`src/rtl/wb_byte_fifo_if.sv`:
```
// Wishbone classic slave bus bundle for wb_byte_fifo.
// The master modport drives requests; the slave modport returns data/ack.
interface wb_byte_fifo_if;
  logic [31:0] wb_adr_i;
  logic [31:0] wb_dat_i;
  logic [31:0] wb_dat_o;
  logic [3:0]  wb_sel_i;
  logic        wb_cyc_i;
  logic        wb_stb_i;
  logic        wb_we_i;
  logic        wb_ack_o;
  logic [2:0]  wb_cti_i;
  logic [1:0]  wb_bte_i;

  modport master (
    output wb_adr_i, wb_dat_i, wb_sel_i, wb_cyc_i, wb_stb_i, wb_we_i, wb_cti_i, wb_bte_i,
    input  wb_dat_o, wb_ack_o
  );

  modport slave (
    input  wb_adr_i, wb_dat_i, wb_sel_i, wb_cyc_i, wb_stb_i, wb_we_i, wb_cti_i, wb_bte_i,
    output wb_dat_o, wb_ack_o
  );
endinterface

```
`src/rtl/wb_byte_fifo.sv`:
```
// wb_byte_fifo: byte FIFO behind a Wishbone classic slave port.
// Register map (wb_adr_i[3:2]): 0 DATA, 1 STATUS, 2 CTRL, 3 reserved.
// Every access acks one cycle after the request and side effects happen on that same edge.
// Optional feature: define WB_BYTE_FIFO_OVF_EN to add a sticky overflow flag (STATUS[2]),
// set by writes dropped while full and cleared by CTRL bit 1.
module wb_byte_fifo #(
  parameter int unsigned DEPTH     = 16,
  parameter int unsigned DATA_W    = 8,
  parameter logic [7:0]  FILL_CHAR = 8'h41
) (
  input  logic           wb_clk_i,
  input  logic           wb_rst_ni,
  wb_byte_fifo_if.slave  bus,
  output logic           irq_o
);

  localparam int unsigned AW = $clog2(DEPTH);
  localparam logic [AW:0]   FullCount = DEPTH[AW:0];
  localparam logic [AW:0]   CntOne    = 1;
  localparam logic [AW-1:0] PtrOne    = 1;

  localparam logic [1:0] AdrData   = 2'd0;
  localparam logic [1:0] AdrStatus = 2'd1;
  localparam logic [1:0] AdrCtrl   = 2'd2;

  logic [DATA_W-1:0] mem [DEPTH];
  logic [AW-1:0]     wr_ptr_q, wr_ptr_d;
  logic [AW-1:0]     rd_ptr_q, rd_ptr_d;
  logic [AW:0]       count_q, count_d;
  logic              ack_q;
  logic [31:0]       dat_q, dat_d;
  logic [1:0]        rdy_sync_q;
  logic              ovf;

  logic       req, full, empty;
  logic       is_data, is_status, is_ctrl;
  logic       push, pop, drop, flush;
  logic [7:0] head8;
  logic [7:0] cnt8;
  logic [15:0] cnt_ext;

  assign full  = (count_q == FullCount);
  assign empty = (count_q == '0);
  assign irq_o = ~empty;

  assign bus.wb_ack_o = ack_q;
  assign bus.wb_dat_o = dat_q;

  // Access decode; requests are held off until reset release has been synchronised.
  always_comb begin
    req       = bus.wb_cyc_i & bus.wb_stb_i & ~ack_q & rdy_sync_q[1];
    is_data   = (bus.wb_adr_i[3:2] == AdrData);
    is_status = (bus.wb_adr_i[3:2] == AdrStatus);
    is_ctrl   = (bus.wb_adr_i[3:2] == AdrCtrl);
    push      = req & bus.wb_we_i & is_data & bus.wb_sel_i[0] & ~full;
    drop      = req & bus.wb_we_i & is_data & bus.wb_sel_i[0] & full;
    pop       = req & ~bus.wb_we_i & is_data & ~empty;
    flush     = req & bus.wb_we_i & is_ctrl & bus.wb_dat_i[0];
  end

  // Head entry zero-extended to a byte; count clamped to the 8-bit STATUS field.
  always_comb begin
    head8 = '0;
    head8[DATA_W-1:0] = mem[rd_ptr_q];
    cnt_ext = 16'(count_q);
    cnt8 = (cnt_ext > 16'd255) ? 8'hFF : cnt_ext[7:0];
  end

  // Pointer and occupancy next-state; push, pop and flush are mutually exclusive.
  always_comb begin
    wr_ptr_d = wr_ptr_q;
    rd_ptr_d = rd_ptr_q;
    count_d  = count_q;
    if (flush) begin
      wr_ptr_d = '0;
      rd_ptr_d = '0;
      count_d  = '0;
    end else if (push) begin
      wr_ptr_d = wr_ptr_q + PtrOne;
      count_d  = count_q + CntOne;
    end else if (pop) begin
      rd_ptr_d = rd_ptr_q + PtrOne;
      count_d  = count_q - CntOne;
    end
  end

  // Read data mux; the output register only changes when a read completes.
  always_comb begin
    dat_d = dat_q;
    if (req && !bus.wb_we_i) begin
      dat_d = 32'h0;
      if (is_data) begin
        dat_d = empty ? {4{FILL_CHAR}} : {4{head8}};
      end else if (is_status) begin
        dat_d = {8'h00, cnt8, 13'h0, ovf, full, empty};
      end
    end
  end

  // Reset release synchroniser: assert is asynchronous, deassert takes two clocks.
  always_ff @(posedge wb_clk_i or negedge wb_rst_ni) begin
    if (!wb_rst_ni) begin
      rdy_sync_q <= 2'b00;
    end else begin
      rdy_sync_q <= {rdy_sync_q[0], 1'b1};
    end
  end

  // Bus handshake, read data and FIFO bookkeeping state.
  always_ff @(posedge wb_clk_i or negedge wb_rst_ni) begin
    if (!wb_rst_ni) begin
      ack_q    <= 1'b0;
      dat_q    <= 32'h0;
      wr_ptr_q <= '0;
      rd_ptr_q <= '0;
      count_q  <= '0;
    end else begin
      ack_q    <= req;
      dat_q    <= dat_d;
      wr_ptr_q <= wr_ptr_d;
      rd_ptr_q <= rd_ptr_d;
      count_q  <= count_d;
    end
  end

  // Entry storage; contents need no reset since count gates visibility.
  always_ff @(posedge wb_clk_i) begin
    if (push) begin
      mem[wr_ptr_q] <= bus.wb_dat_i[DATA_W-1:0];
    end
  end

`ifdef WB_BYTE_FIFO_OVF_EN
  logic ovf_q, ovf_d;

  // Sticky overflow: set by a dropped write, cleared only by CTRL bit 1 (not by flush).
  always_comb begin
    ovf_d = ovf_q;
    if (drop) begin
      ovf_d = 1'b1;
    end else if (req && bus.wb_we_i && is_ctrl && bus.wb_dat_i[1]) begin
      ovf_d = 1'b0;
    end
  end

  // Overflow flag register.
  always_ff @(posedge wb_clk_i or negedge wb_rst_ni) begin
    if (!wb_rst_ni) begin
      ovf_q <= 1'b0;
    end else begin
      ovf_q <= ovf_d;
    end
  end

  assign ovf = ovf_q;
`else
  assign ovf = 1'b0;
`endif

  // Bus fields this slave never looks at.
  logic unused_bits;
  assign unused_bits = ^{bus.wb_adr_i[31:4], bus.wb_adr_i[1:0], bus.wb_dat_i[31:DATA_W],
                         bus.wb_sel_i[3:1], bus.wb_cti_i, bus.wb_bte_i, drop};

endmodule

```
`src/flat_wrapper.sv`:
```
// flat-port wrapper written by rule: the top's interface ports become plain ports
module wb_byte_fifo_flat 
#(
  parameter int unsigned DEPTH     = 16,
  parameter int unsigned DATA_W    = 8,
  parameter logic [7:0]  FILL_CHAR = 8'h41
)
  (wb_clk_i, wb_rst_ni, irq_o, bus_wb_adr_i, bus_wb_dat_i, bus_wb_sel_i, bus_wb_cyc_i, bus_wb_stb_i, bus_wb_we_i, bus_wb_cti_i, bus_wb_bte_i, bus_wb_dat_o, bus_wb_ack_o);
  wb_byte_fifo_if bus_i ();
  input  logic wb_clk_i;
  input  logic wb_rst_ni;
  output logic irq_o;
  input wire logic [$bits(bus_i.wb_adr_i)-1:0] bus_wb_adr_i;
  input wire logic [$bits(bus_i.wb_dat_i)-1:0] bus_wb_dat_i;
  input wire logic [$bits(bus_i.wb_sel_i)-1:0] bus_wb_sel_i;
  input wire logic [$bits(bus_i.wb_cyc_i)-1:0] bus_wb_cyc_i;
  input wire logic [$bits(bus_i.wb_stb_i)-1:0] bus_wb_stb_i;
  input wire logic [$bits(bus_i.wb_we_i)-1:0] bus_wb_we_i;
  input wire logic [$bits(bus_i.wb_cti_i)-1:0] bus_wb_cti_i;
  input wire logic [$bits(bus_i.wb_bte_i)-1:0] bus_wb_bte_i;
  output wire logic [$bits(bus_i.wb_dat_o)-1:0] bus_wb_dat_o;
  output wire logic [$bits(bus_i.wb_ack_o)-1:0] bus_wb_ack_o;
  assign bus_i.wb_adr_i = bus_wb_adr_i;
  assign bus_i.wb_dat_i = bus_wb_dat_i;
  assign bus_i.wb_sel_i = bus_wb_sel_i;
  assign bus_i.wb_cyc_i = bus_wb_cyc_i;
  assign bus_i.wb_stb_i = bus_wb_stb_i;
  assign bus_i.wb_we_i = bus_wb_we_i;
  assign bus_i.wb_cti_i = bus_wb_cti_i;
  assign bus_i.wb_bte_i = bus_wb_bte_i;
  assign bus_wb_dat_o = bus_i.wb_dat_o;
  assign bus_wb_ack_o = bus_i.wb_ack_o;
  wb_byte_fifo #(.DEPTH(DEPTH), .DATA_W(DATA_W), .FILL_CHAR(FILL_CHAR)) u_core (.wb_clk_i(wb_clk_i), .wb_rst_ni(wb_rst_ni), .bus(bus_i), .irq_o(irq_o));
endmodule
```
`config.mk`:
```
export PLATFORM = ihp-sg13g2
export DESIGN_NAME = wb_byte_fifo_flat
export DESIGN_NICKNAME = d
export VERILOG_FILES = /design/src/rtl/wb_byte_fifo_if.sv /design/src/rtl/wb_byte_fifo.sv /design/src/flat_wrapper.sv
export SDC_FILE = /design/constraint.sdc
export NUM_CORES = 1
export LEC_CHECK = 0
export ABC_AREA = 1
export BUFFER_PORTS_ARGS = -buffer_cell sg13g2_buf_2
export CORE_MARGIN = 22
export CORE_UTILIZATION = 50
export DETAILED_ROUTE_END_ITERATION = 7
export PLACE_DENSITY_LB_ADDON = 0.3
export SLEW_MARGIN = 10
export SYNTH_ARGS = -nofsm -noshare
export SYNTH_HDL_FRONTEND = slang
export SYNTH_SLANG_ARGS = --single-unit
```
`constraint.sdc`:
```
create_clock -name wb_clk_i -period 1.95 [get_ports wb_clk_i]
set_clock_uncertainty 0.2 [all_clocks]
set_input_delay 0.0975 -clock wb_clk_i [delete_from_list [all_inputs] [get_ports wb_clk_i]]
set_output_delay 0.0975 -clock wb_clk_i [all_outputs]
set_load 0.1 [all_outputs]
```
==> results.cfg, run 1 <==
[global_route]
global_route.overflow_total = 0
first_global_vias = 6557
groute.usage.overall_pct = 8.28
grt_max_degree = 17
antenna_found_initial = 0
grt_pass1_wl_um = 42300

[clocking]
h-tree-depth = 5
root_buffer = buf_8
cts.sinks = 159
worst_setup_hold_path_clk_slew_ns = 0.03
tritoncts = built
clkLatencyLatePin_ns = 0.37
ctsLongestPathBuffers = 3
numCtsBuffers = 49

[timing]
rsz0062_at_grt = no
max_freq_ghz = 0.543
holdWs_ns = 0.0273
fin_tns_setup_ns = 0
worst-slew-pin-transition_ns = 0.366
number_of_failing_setup_endpoints_in_the_final_timing_report = 0
timing.final.max_slew_violations = 0
final.min_clock_period_ns = 1.84
finalHoldViolCount = 0
final.period_utilization_pct = 94.5
drv_fanout = 1
worst_slew_margin_rel_pct = 85.4

[floorplan]
initial_core_util_pct = 51.0
tap-cell-count = 0
floorplan.core_area_sq_um = 26900
std_cell_rows = 43
num_io_pins = 112
design.die.area_sq_um = 44000
dieWidth_um = 210
dieHeight_um = 210

[detailed_routing]
dr_total_vias = 6411
drc_marker_count_from_the_first_detailed_route_iteration = 374
metal4WireLength_um = 1140
metal3RoutedLength_um = 12200
remaining_drc_errors = 0
firstDrtPassIters = 4
metal2_length_um = 13400
drt-wirelength-per-cell_um = 23.8
via_per_instance_ratio = 5.70
ant_nets = 0
wl_um = 26700

[cells_and_area]
n_fill_cell = 1348
ff_latch_area_sq_um = 7790
multiInputGateArea_sq_um = 4900
nNetsFinal = 1203
flow.area_growth_from_synthesis_pct = 23.8
antenna_cells_inserted = 0
drive_above_1_share_pct = 12.7

[logic_synthesis]
synth.cells.most_frequent = nand2_1 (174), dfrbpq_1 (159), o21ai_1 (157), inv_1 (75), a21oi_1 (68)
post_synth_inst_count = 859
yosysMostFrequentCell = nand2_1
multiplexer_fraction_of_the_synthesized_cell_area_pct = 1.06
synth_simple_gate_area_share_pct = 17.3
synth.yosys.warnings = 1
synth_xor_xnor_area_share_pct = 0.317
synth-seq-area-share_pct = 56.8
synth_cell_types = 27
syn_area_sq_um = 13700
synth_top_cell_by_area = dfrbpq_1
synth-main-ff-cell = dfrbpq_1
synth_seq_cells = 159
combinational_family_with_the_most_area_after_synthesis = simple AND/OR/NAND/NOR gates
post_synth_main_area_contributors = dfrbpq_1 (57%), o21ai_1 (10%), nand2_1 (9.2%)
mean_cell_area_of_the_mapped_netlist_sq_um = 16.0
area_fraction_of_the_dominant_cell_type_after_synthesis_pct = 56.8
synth_compound_area_share_pct = 16.9

[worst_setup_path]
path_class = reg2reg
critical_path.max_fanout = 8
crit_required_ns = 1.99
setup.worst_path.start_class = register
critPathCaptureType = register
crit_arrival_ns = 1.88

[placement]
place_congestion = 0.553
detailed_place_hpwl_um = 20200
port-buffer-count = 49

[pwr]
cellLeakagePower_uw = 0.725
powerDensity_nw_per_um2 = 558
ir_drop_worst_case_vdd_mv = 10.6

[min_path]
min_path_type = in2reg

[job]
drv.max_cap_violation_count = 0

[status]
violations = max-fanout violations
run_status = finished with violations
==> layer usage <==
metal	part of all wire (%)	track usage, %	vias to the layer above
Metal1	-	-	3364
Metal2	50	20.1	2897
Metal3	46	13.6	150
Metal4	4.3	0.201	0
Metal5	0	0	-
==> cell type report <==
cell class | count | share of cell area (%)
inverter | 78 | 2.53
multi-input combinational | 552 | 28.8
clock inverter | 1 | 0.0320
sequential | 159 | 45.8
tie | 129 | 5.51
clock buffer | 49 | 8.85
timing repair buffer | 156 | 8.43
==> registers in the layout (all words and copies together), names as in the netlist <==
name,count
u_core.rd_ptr_q,4
u_core.bus.wb_dat_o,15
u_core.count_q,5
u_core.bus.wb_ack_o,1
u_core.mem,128
u_core.wr_ptr_q,4
u_core.rdy_sync_q,2
==> where the power goes <==
| group | switching [uW] | internal (uW) |
|---|---|---|
| registers | 82.1 | 4550 |
| logic | 996 | 352 |
| clock network | 1070 | 2430 |
| total | 2150 | 7330 |
==> layout by cell type (no fill, tap or decap), types with 4 or more instances in the layout <==
master | synthesis | layout
nor2_2 | 4 | 5
nor2b_1 | 6 | 5
buf_8 | 0 | 35
buf_16 | 0 | 16
dfrbpq_1 | 159 | 159
nand3_1 | 43 | 43
a21o_1 | 4 | 4
tiehi | 1 | 129
buf_2 | 9 | 63
mux2_1 | 8 | 8
a22oi_1 | 16 | 16
buf_1 | 47 | 74
nand2_2 | 15 | 16
a21oi_1 | 68 | 68
inv_1 | 75 | 76
dlygate4sd3_1 | 0 | 17
nand2b_1 | 9 | 9
nor3_1 | 8 | 8
nand2_1 | 174 | 173
nor2_1 | 23 | 22
o21ai_1 | 157 | 157
a221oi_1 | 4 | 4
==> kinds of logic (layout without fill, tap and decap cells) <==
family | after synthesis | after routing
mux | 8 | 8
simple gates | 292 | 292
other cells | 1 | 129
flops | 159 | 159
buf+inv | 147 | 284
compound gates | 249 | 249
xor+xnor | 3 | 3
==> critical path, stage by stage (launching register included) <==
cell and delay, ns:
dfrbpq_1 0.18, inv_2 0.03, nand2_2 0.06, nor2_1 0.06, dlygate4sd3_1 0.39, nand2_1 0.09, buf_1 0.14, buf_2 0.13
buf_2 0.13, a21oi_1 0.20, a22oi_1 0.09
==> stage by stage <==
stage	total power [uW]	setup WS [ns]	util, %	area, sq um	std cells
floorplan	5630	0.238	-	14700	987
global placement	5960	0.206	56.4	15200	1056
finish	9480	0.107	63.1	17000	1124
CTS	9510	0.0495	63.0	17000	1123
detailed placement	5980	0.191	56.4	15200	1056
global route	9780	0.0147	63.1	17000	1124
==> path summary, 6_finish.rpt <==
check / startpoint / end / slack [ns] / cells past startpoint
setup / recovery: u_core.bus.wb_ack_o / u_core.bus.wb_dat_o[17] / 0.11 / 10
min in group asynchronous: wb_rst_ni / u_core.bus.wb_dat_o[23] / 0.13 / 2
hold reg to reg: u_core.mem[4][1] / u_core.mem[4][1] / 0.08 / 2
setup reg to reg: u_core.bus.wb_ack_o / u_core.bus.wb_dat_o[17] / 0.11 / 10
max in group asynchronous: wb_rst_ni / u_core.rd_ptr_q[3] / 1.14 / 3
hold / removal: bus_wb_sel_i[0] / u_core.count_q[1] / 0.03 / 7
==> timing repair <==
item / in CTS / in global routing
hold buffers: 17 / 0
setup buffers: 0 / 1
endpoints found under the hold margin: 101 / 0
endpoints found under the setup margin: 0 / 14
gates resized for setup: 0 / 5
No activity file was read; power rests on OpenSTA's default activity.
==> inputs of run 2 (changes only) <==
- CORE_ASPECT_RATIO: default -> 0.7
- SKIP_CTS_REPAIR_TIMING: default -> 1
==> results.cfg, run 2 (same netlist as run 1, synthesis figures left out) <==
[global_route]
grt_max_degree = 17
antenna_found_initial = 0
grt_pass1_wl_um = 41700
first_global_vias = 6275
global_route.overflow_total = 0
groute.usage.overall_pct = 8.12

[cells_and_area]
layout.cells.most_common = nand2_1
drive_above_1_share_pct = 12.0
nNetsFinal = 1197
max_ffs_per_register = 128
antenna_cells_inserted = 0
mostFrequentLayoutCells = nand2_1 (174), dfrbpq_1 (159), o21ai_1 (157)
flow.area_growth_from_synthesis_pct = 23.5
largest_register = u_core.mem

[placement]
place_worst_setup_slack_ns = 0.176
place_congestion = 0.513
port-buffer-count = 49
detailed_place_hpwl_um = 20600

[timing]
holdWs_ns = 0.0191
fin_tns_setup_ns = 0
drv_fanout = 1
finalHoldViolCount = 0
timing.final.max_slew_violations = 0
number_of_failing_setup_endpoints_in_the_final_timing_report = 0
max_freq_ghz = 0.570
final.period_utilization_pct = 89.9
setup_slack_ns = 0.196
rsz0062_at_grt = no
worst-slew-pin-transition_ns = 0.406
worst_slew_margin_rel_pct = 83.8
final.min_clock_period_ns = 1.75

[clocking]
tritoncts = built
h-tree-depth = 5
numCtsBuffers = 49
cts.sinks = 159
ctsLongestPathBuffers = 3
worst_setup_hold_path_clk_slew_ns = 0.03
root_buffer = buf_8
clkLatencyLatePin_ns = 0.37

[floorplan]
tap-cell-count = 0
dieHeight_um = 183
design.die.area_sq_um = 44200
initial_core_util_pct = 51.0
num_io_pins = 112
std_cell_rows = 36
dieWidth_um = 242
floorplan.core_area_sq_um = 26900

[worst_setup_path]
crit_arrival_ns = 1.80
critical_path.max_fanout = 8
path_class = reg2reg
rr_worst_depth = 8
crit-reg2reg-launch = u_core.rd_ptr_q[1]
crit_required_ns = 2.00
worst_case_register_to_register_setup_slack_ns = 0.20
cpMaxStageDelayCell = dfrbpq_1
crit-reg2reg-capture = u_core.bus.wb_dat_o[23]
critPathCaptureType = register
setup.worst_path.start_class = register
crit_top_cell = a21oi_1
critical_path.top_delay_family = simple AND/OR/NAND/NOR gates
worst-path-buf-inv = 2
worstPathCellList = nand2_1 > inv_1 > buf_1 > a21oi_1 > nand3_1 > a21oi_1 > nor3_1 > a21o_1
max_stage_delay_ns = 0.27

[detailed_routing]
via_per_instance_ratio = 5.64
remaining_drc_errors = 0
ant_nets = 0
firstDrtPassIters = 5
metal3RoutedLength_um = 12600
wl_um = 27000
drt-wirelength-per-cell_um = 24.2
metal4WireLength_um = 765
metal2_length_um = 13600
drc_marker_count_from_the_first_detailed_route_iteration = 322
dr_total_vias = 6311

[pwr]
ir_drop_worst_case_vdd_mv = 10.0
p_clk_share_pct = 37.0
cellLeakagePower_uw = 0.725
p_seq_share_pct = 49.1
power_report.internal_total_uw = 7320
powerDensity_nw_per_um2 = 557
fin_total_pwr_uw = 9440
total_switching_power_uw = 2130
comb_power_share_pct = 13.9
power.share.switching_pct = 22.5

[min_path]
timing.hold.worst_path_depth = 8
min_delay_worst_endpoint = u_core.wr_ptr_q[2]
hold_path_startpoint = bus_wb_sel_i[0]
min_path_type = in2reg

[status]
violations = max-fanout violations
run_status = finished with violations

[job]
drv.max_cap_violation_count = 0
[run 2: cell types whose count changed in the layout (fill, tap and decap cells not counted)]
cell     delta
buf_2       -9
buf_4       +2
buf_8       +1
nand2_1     +1
nand2_2     -1
nor2_1      +1
nor2_2      -1
nor2b_1     +1
nor2b_2     -1
[run 2: per-stage QoR]
stage                     instance area [sq um]  utilization (%)  std cells
after global placement                    15200             56.4       1051
after CTS                                 16700             62.0       1101
after global routing                      17000             63.0       1118
after detailed placement                  15200             56.4       1051
after floorplan                           14700                -        987
final                                     17000             63.0       1118
[run 2: power by group through the flow]
stage	Sequential (uW)	Clock [uW]	Combinational (uW)
after global routing	4650	3670	1410
after CTS	4630	3520	1290
final	4630	3490	1320
after global placement	4660	0	1280
after detailed placement	4670	0	1290
after floorplan	4850	0	778
[run 2: final cells by class]
cell class                      instances  area [sq um]
Multi-Input combinational cell        552          4890
Inverter                               78           430
Fill cell                            1374          9950
Timing Repair Buffer                  150          1400
Tie cell                              129           936
Clock inverter                          1          5.44
Sequential cell                       159          7790
Clock buffer                           49          1500
[run 2: worst max path at each step]
stage / start / to / depth (start not counted)
floorplan: u_core.bus.wb_ack_o / u_core.mem[0][1] / 9
global route: u_core.rd_ptr_q[1] / u_core.bus.wb_dat_o[23] / 8
finish: u_core.rd_ptr_q[1] / u_core.bus.wb_dat_o[23] / 8
global placement: u_core.rd_ptr_q[1] / u_core.bus.wb_dat_o[23] / 8
CTS: u_core.rd_ptr_q[1] / u_core.bus.wb_dat_o[23] / 8
detailed placement: u_core.rd_ptr_q[1] / u_core.bus.wb_dat_o[23] / 8
[run 2: worst register-to-register path, stage delays in order (launching register included)]
cell,delay (ns)
dfrbpq_1,0.27
nand2_1,0.13
inv_1,0.19
buf_1,0.24
a21oi_1,0.11
nand3_1,0.06
a21oi_1,0.07
nor3_1,0.24
a21o_1,0.13
[run 2: layer usage]
layer   vias to the layer above  share of wire [%]  GRT usage, %
Metal4                        5                2.8             0
Metal1                     3356                  -             -
Metal5                        -               0.24             0
Metal2                     2818                 50          19.2
Metal3                      132                 47          13.8
==> inputs of run 3 (changes only) <==
- CELL_PAD_IN_SITES_DETAIL_PLACEMENT: default -> 0
- CELL_PAD_IN_SITES_GLOBAL_PLACEMENT: default -> 1
- CORE_UTILIZATION: 50 -> 41
- clock period: 1.95 -> 1.5 ns (I/O delays scaled with it)
==> results.cfg, run 3 (same netlist as run 1, synthesis figures left out) <==
[clocking]
h-tree-depth = 5
ctsLongestPathBuffers = 3
tritoncts = built
root_buffer = buf_8
numCtsBuffers = 49
worst_setup_hold_path_clk_slew_ns = 0.03
clkLatencyLatePin_ns = 0.37
cts.sinks = 159

[placement]
detailed_place_hpwl_um = 22000
port-buffer-count = 49
place_worst_setup_slack_ns = -0.0533
place_congestion = 0.520

[timing]
finalHoldViolCount = 1
max_freq_ghz = 0.657
rsz0062_at_grt = yes
timing.final.max_slew_violations = 0
drv_fanout = 1
final.period_utilization_pct = 102
holdWs_ns = -0.0105
worst_slew_margin_rel_pct = 90.2
setup_slack_ns = -0.0226
worst-slew-pin-transition_ns = 0.246
number_of_failing_setup_endpoints_in_the_final_timing_report = 21
final.min_clock_period_ns = 1.52

[status]
run_status = finished with violations
violations = negative hold slack, max-fanout violations, negative setup slack

[min_path]
min_path_type = in2reg

[floorplan]
design.die.area_sq_um = 51800
dieWidth_um = 263
initial_core_util_pct = 41.6
std_cell_rows = 40
num_io_pins = 112
dieHeight_um = 197
floorplan.core_area_sq_um = 33000
tap-cell-count = 0

[worst_setup_path]
crit_required_ns = 1.53
critical_path.top_delay_family = simple AND/OR/NAND/NOR gates
crit_arrival_ns = 1.56
path_class = reg2reg
worst-path-buf-inv = 3
cpMaxStageDelayCell = nor3_2
critical_path.max_fanout = 8
worstPathCellList = inv_2 > nand2_2 > nor3_2 > nand3_1 > buf_8 > nor3_2 > nand2_2 > buf_4 > o21ai_1
max_stage_delay_ns = 0.20
critPathCaptureType = register
setup.worst_path.start_class = register

[pwr]
total_switching_power_uw = 2920
power.share.switching_pct = 23.1
ir_drop_worst_case_vdd_mv = 9.25
power_report.internal_total_uw = 9710
powerDensity_nw_per_um2 = 683
fin_total_pwr_uw = 12600
comb_power_share_pct = 16.0
p_clk_share_pct = 36.5
cellLeakagePower_uw = 1.03
p_seq_share_pct = 47.5

[global_route]
groute.usage.overall_pct = 7.31
grt_pass1_wl_um = 43700
global_route.overflow_total = 0
grt_max_degree = 17
first_global_vias = 6584
antenna_found_initial = 0

[detailed_routing]
drt-wirelength-per-cell_um = 24.3
metal3RoutedLength_um = 14100
metal4WireLength_um = 371
ant_nets = 0
wl_um = 28700
metal2_length_um = 14300
drc_marker_count_from_the_first_detailed_route_iteration = 257
remaining_drc_errors = 0
dr_total_vias = 6392
firstDrtPassIters = 4
via_per_instance_ratio = 5.40

[cells_and_area]
n_fill_cell = 1816
max_ffs_per_register = 128
largest_register = u_core.mem
flow.area_growth_from_synthesis_pct = 34.8
final_util_pct = 56.0
mostFrequentLayoutCells = o21ai_1 (157), dfrbpq_1 (155), nand2_1 (130)
nNetsFinal = 1261
layout.cells.most_common = o21ai_1
antenna_cells_inserted = 0
drive_above_1_share_pct = 22.7

[job]
drv.max_cap_violation_count = 0
==> run 3: cell types whose count changed in the layout (fill, tap and decap cells not counted), sizes merged <==
cell | previous run | this run
dlygate4sd3 | 17 | 15
buf | 182 | 249
==> run 3: power groups by stage <==
stage | Clock, uW | Combinational (uW) | Sequential (uW)
2_1_floorplan | 0 | 1010 | 6310
3_3_place_gp | 0 | 1910 | 6040
3_5_place_dp | 0 | 1920 | 6050
4_1_cts | 4650 | 1920 | 6000
5_1_grt | 4830 | 2170 | 6020
6_report | 4610 | 2020 | 6010
==> run 3: tightest hold or removal path, cell delays in order <==
cell and delay (ns):
buf_2 0.06, nand2_2 0.04, nor2_1 0.04, nand2_1 0.06, nor2_2 0.05, buf_1 0.07, nor2_1 0.07, nor3_1 0.05
==> run 3: cell type report <==
class / instances / area (sq um) / share of cell area [%]
repair buffers: 214 / 2690 / 14.5
inverters: 78 / 437 / 2.36
clock buffers: 50 / 1510 / 8.17
clock inverters: 1 / 5.44 / 0.0294
tie cells: 129 / 936 / 5.06
flip-flops and latches: 159 / 7800 / 42.1
multi-input cells: 552 / 5130 / 27.7
==> run 3: layer usage <==
metal	global-route usage (%)	share of wire (%)
Metal2	16.1	50
Metal3	13.4	49
Metal4	0	1.3
Metal5	0	0
==> run 3: path summary, 6_finish.rpt <==
kind                                startpoint                       to  slack (ns)  cells after the start
max                        u_core.bus.wb_ack_o         u_core.mem[4][6]       -0.02                      9
min                               bus_wb_stb_i       u_core.rd_ptr_q[0]       -0.01                      8
max reg2reg                u_core.bus.wb_ack_o         u_core.mem[4][6]       -0.02                      9
min reg2reg                  u_core.mem[10][4]        u_core.mem[10][4]        0.08                      2
max in group asynchronous            wb_rst_ni  u_core.bus.wb_dat_o[28]        0.53                      4
min in group asynchronous            wb_rst_ni        u_core.count_q[3]        0.10                      2
==> run 3: metrics by stage <==
| stage | hold WS [ns] | TNS (ns) | area, sq um | cells |
|---|---|---|---|---|
| global route | 0.0222 | -9.53 | 18500 | 1183 |
| floorplan | -0.0323 | -6.37 | 14700 | 987 |
| global placement | -0.0157 | -0.0253 | 16000 | 1095 |
| finish | -0.0105 | -0.195 | 18500 | 1183 |
| detailed placement | -0.0158 | -0.286 | 16000 | 1095 |
| CTS | -0.338 | -0.601 | 17500 | 1146 |
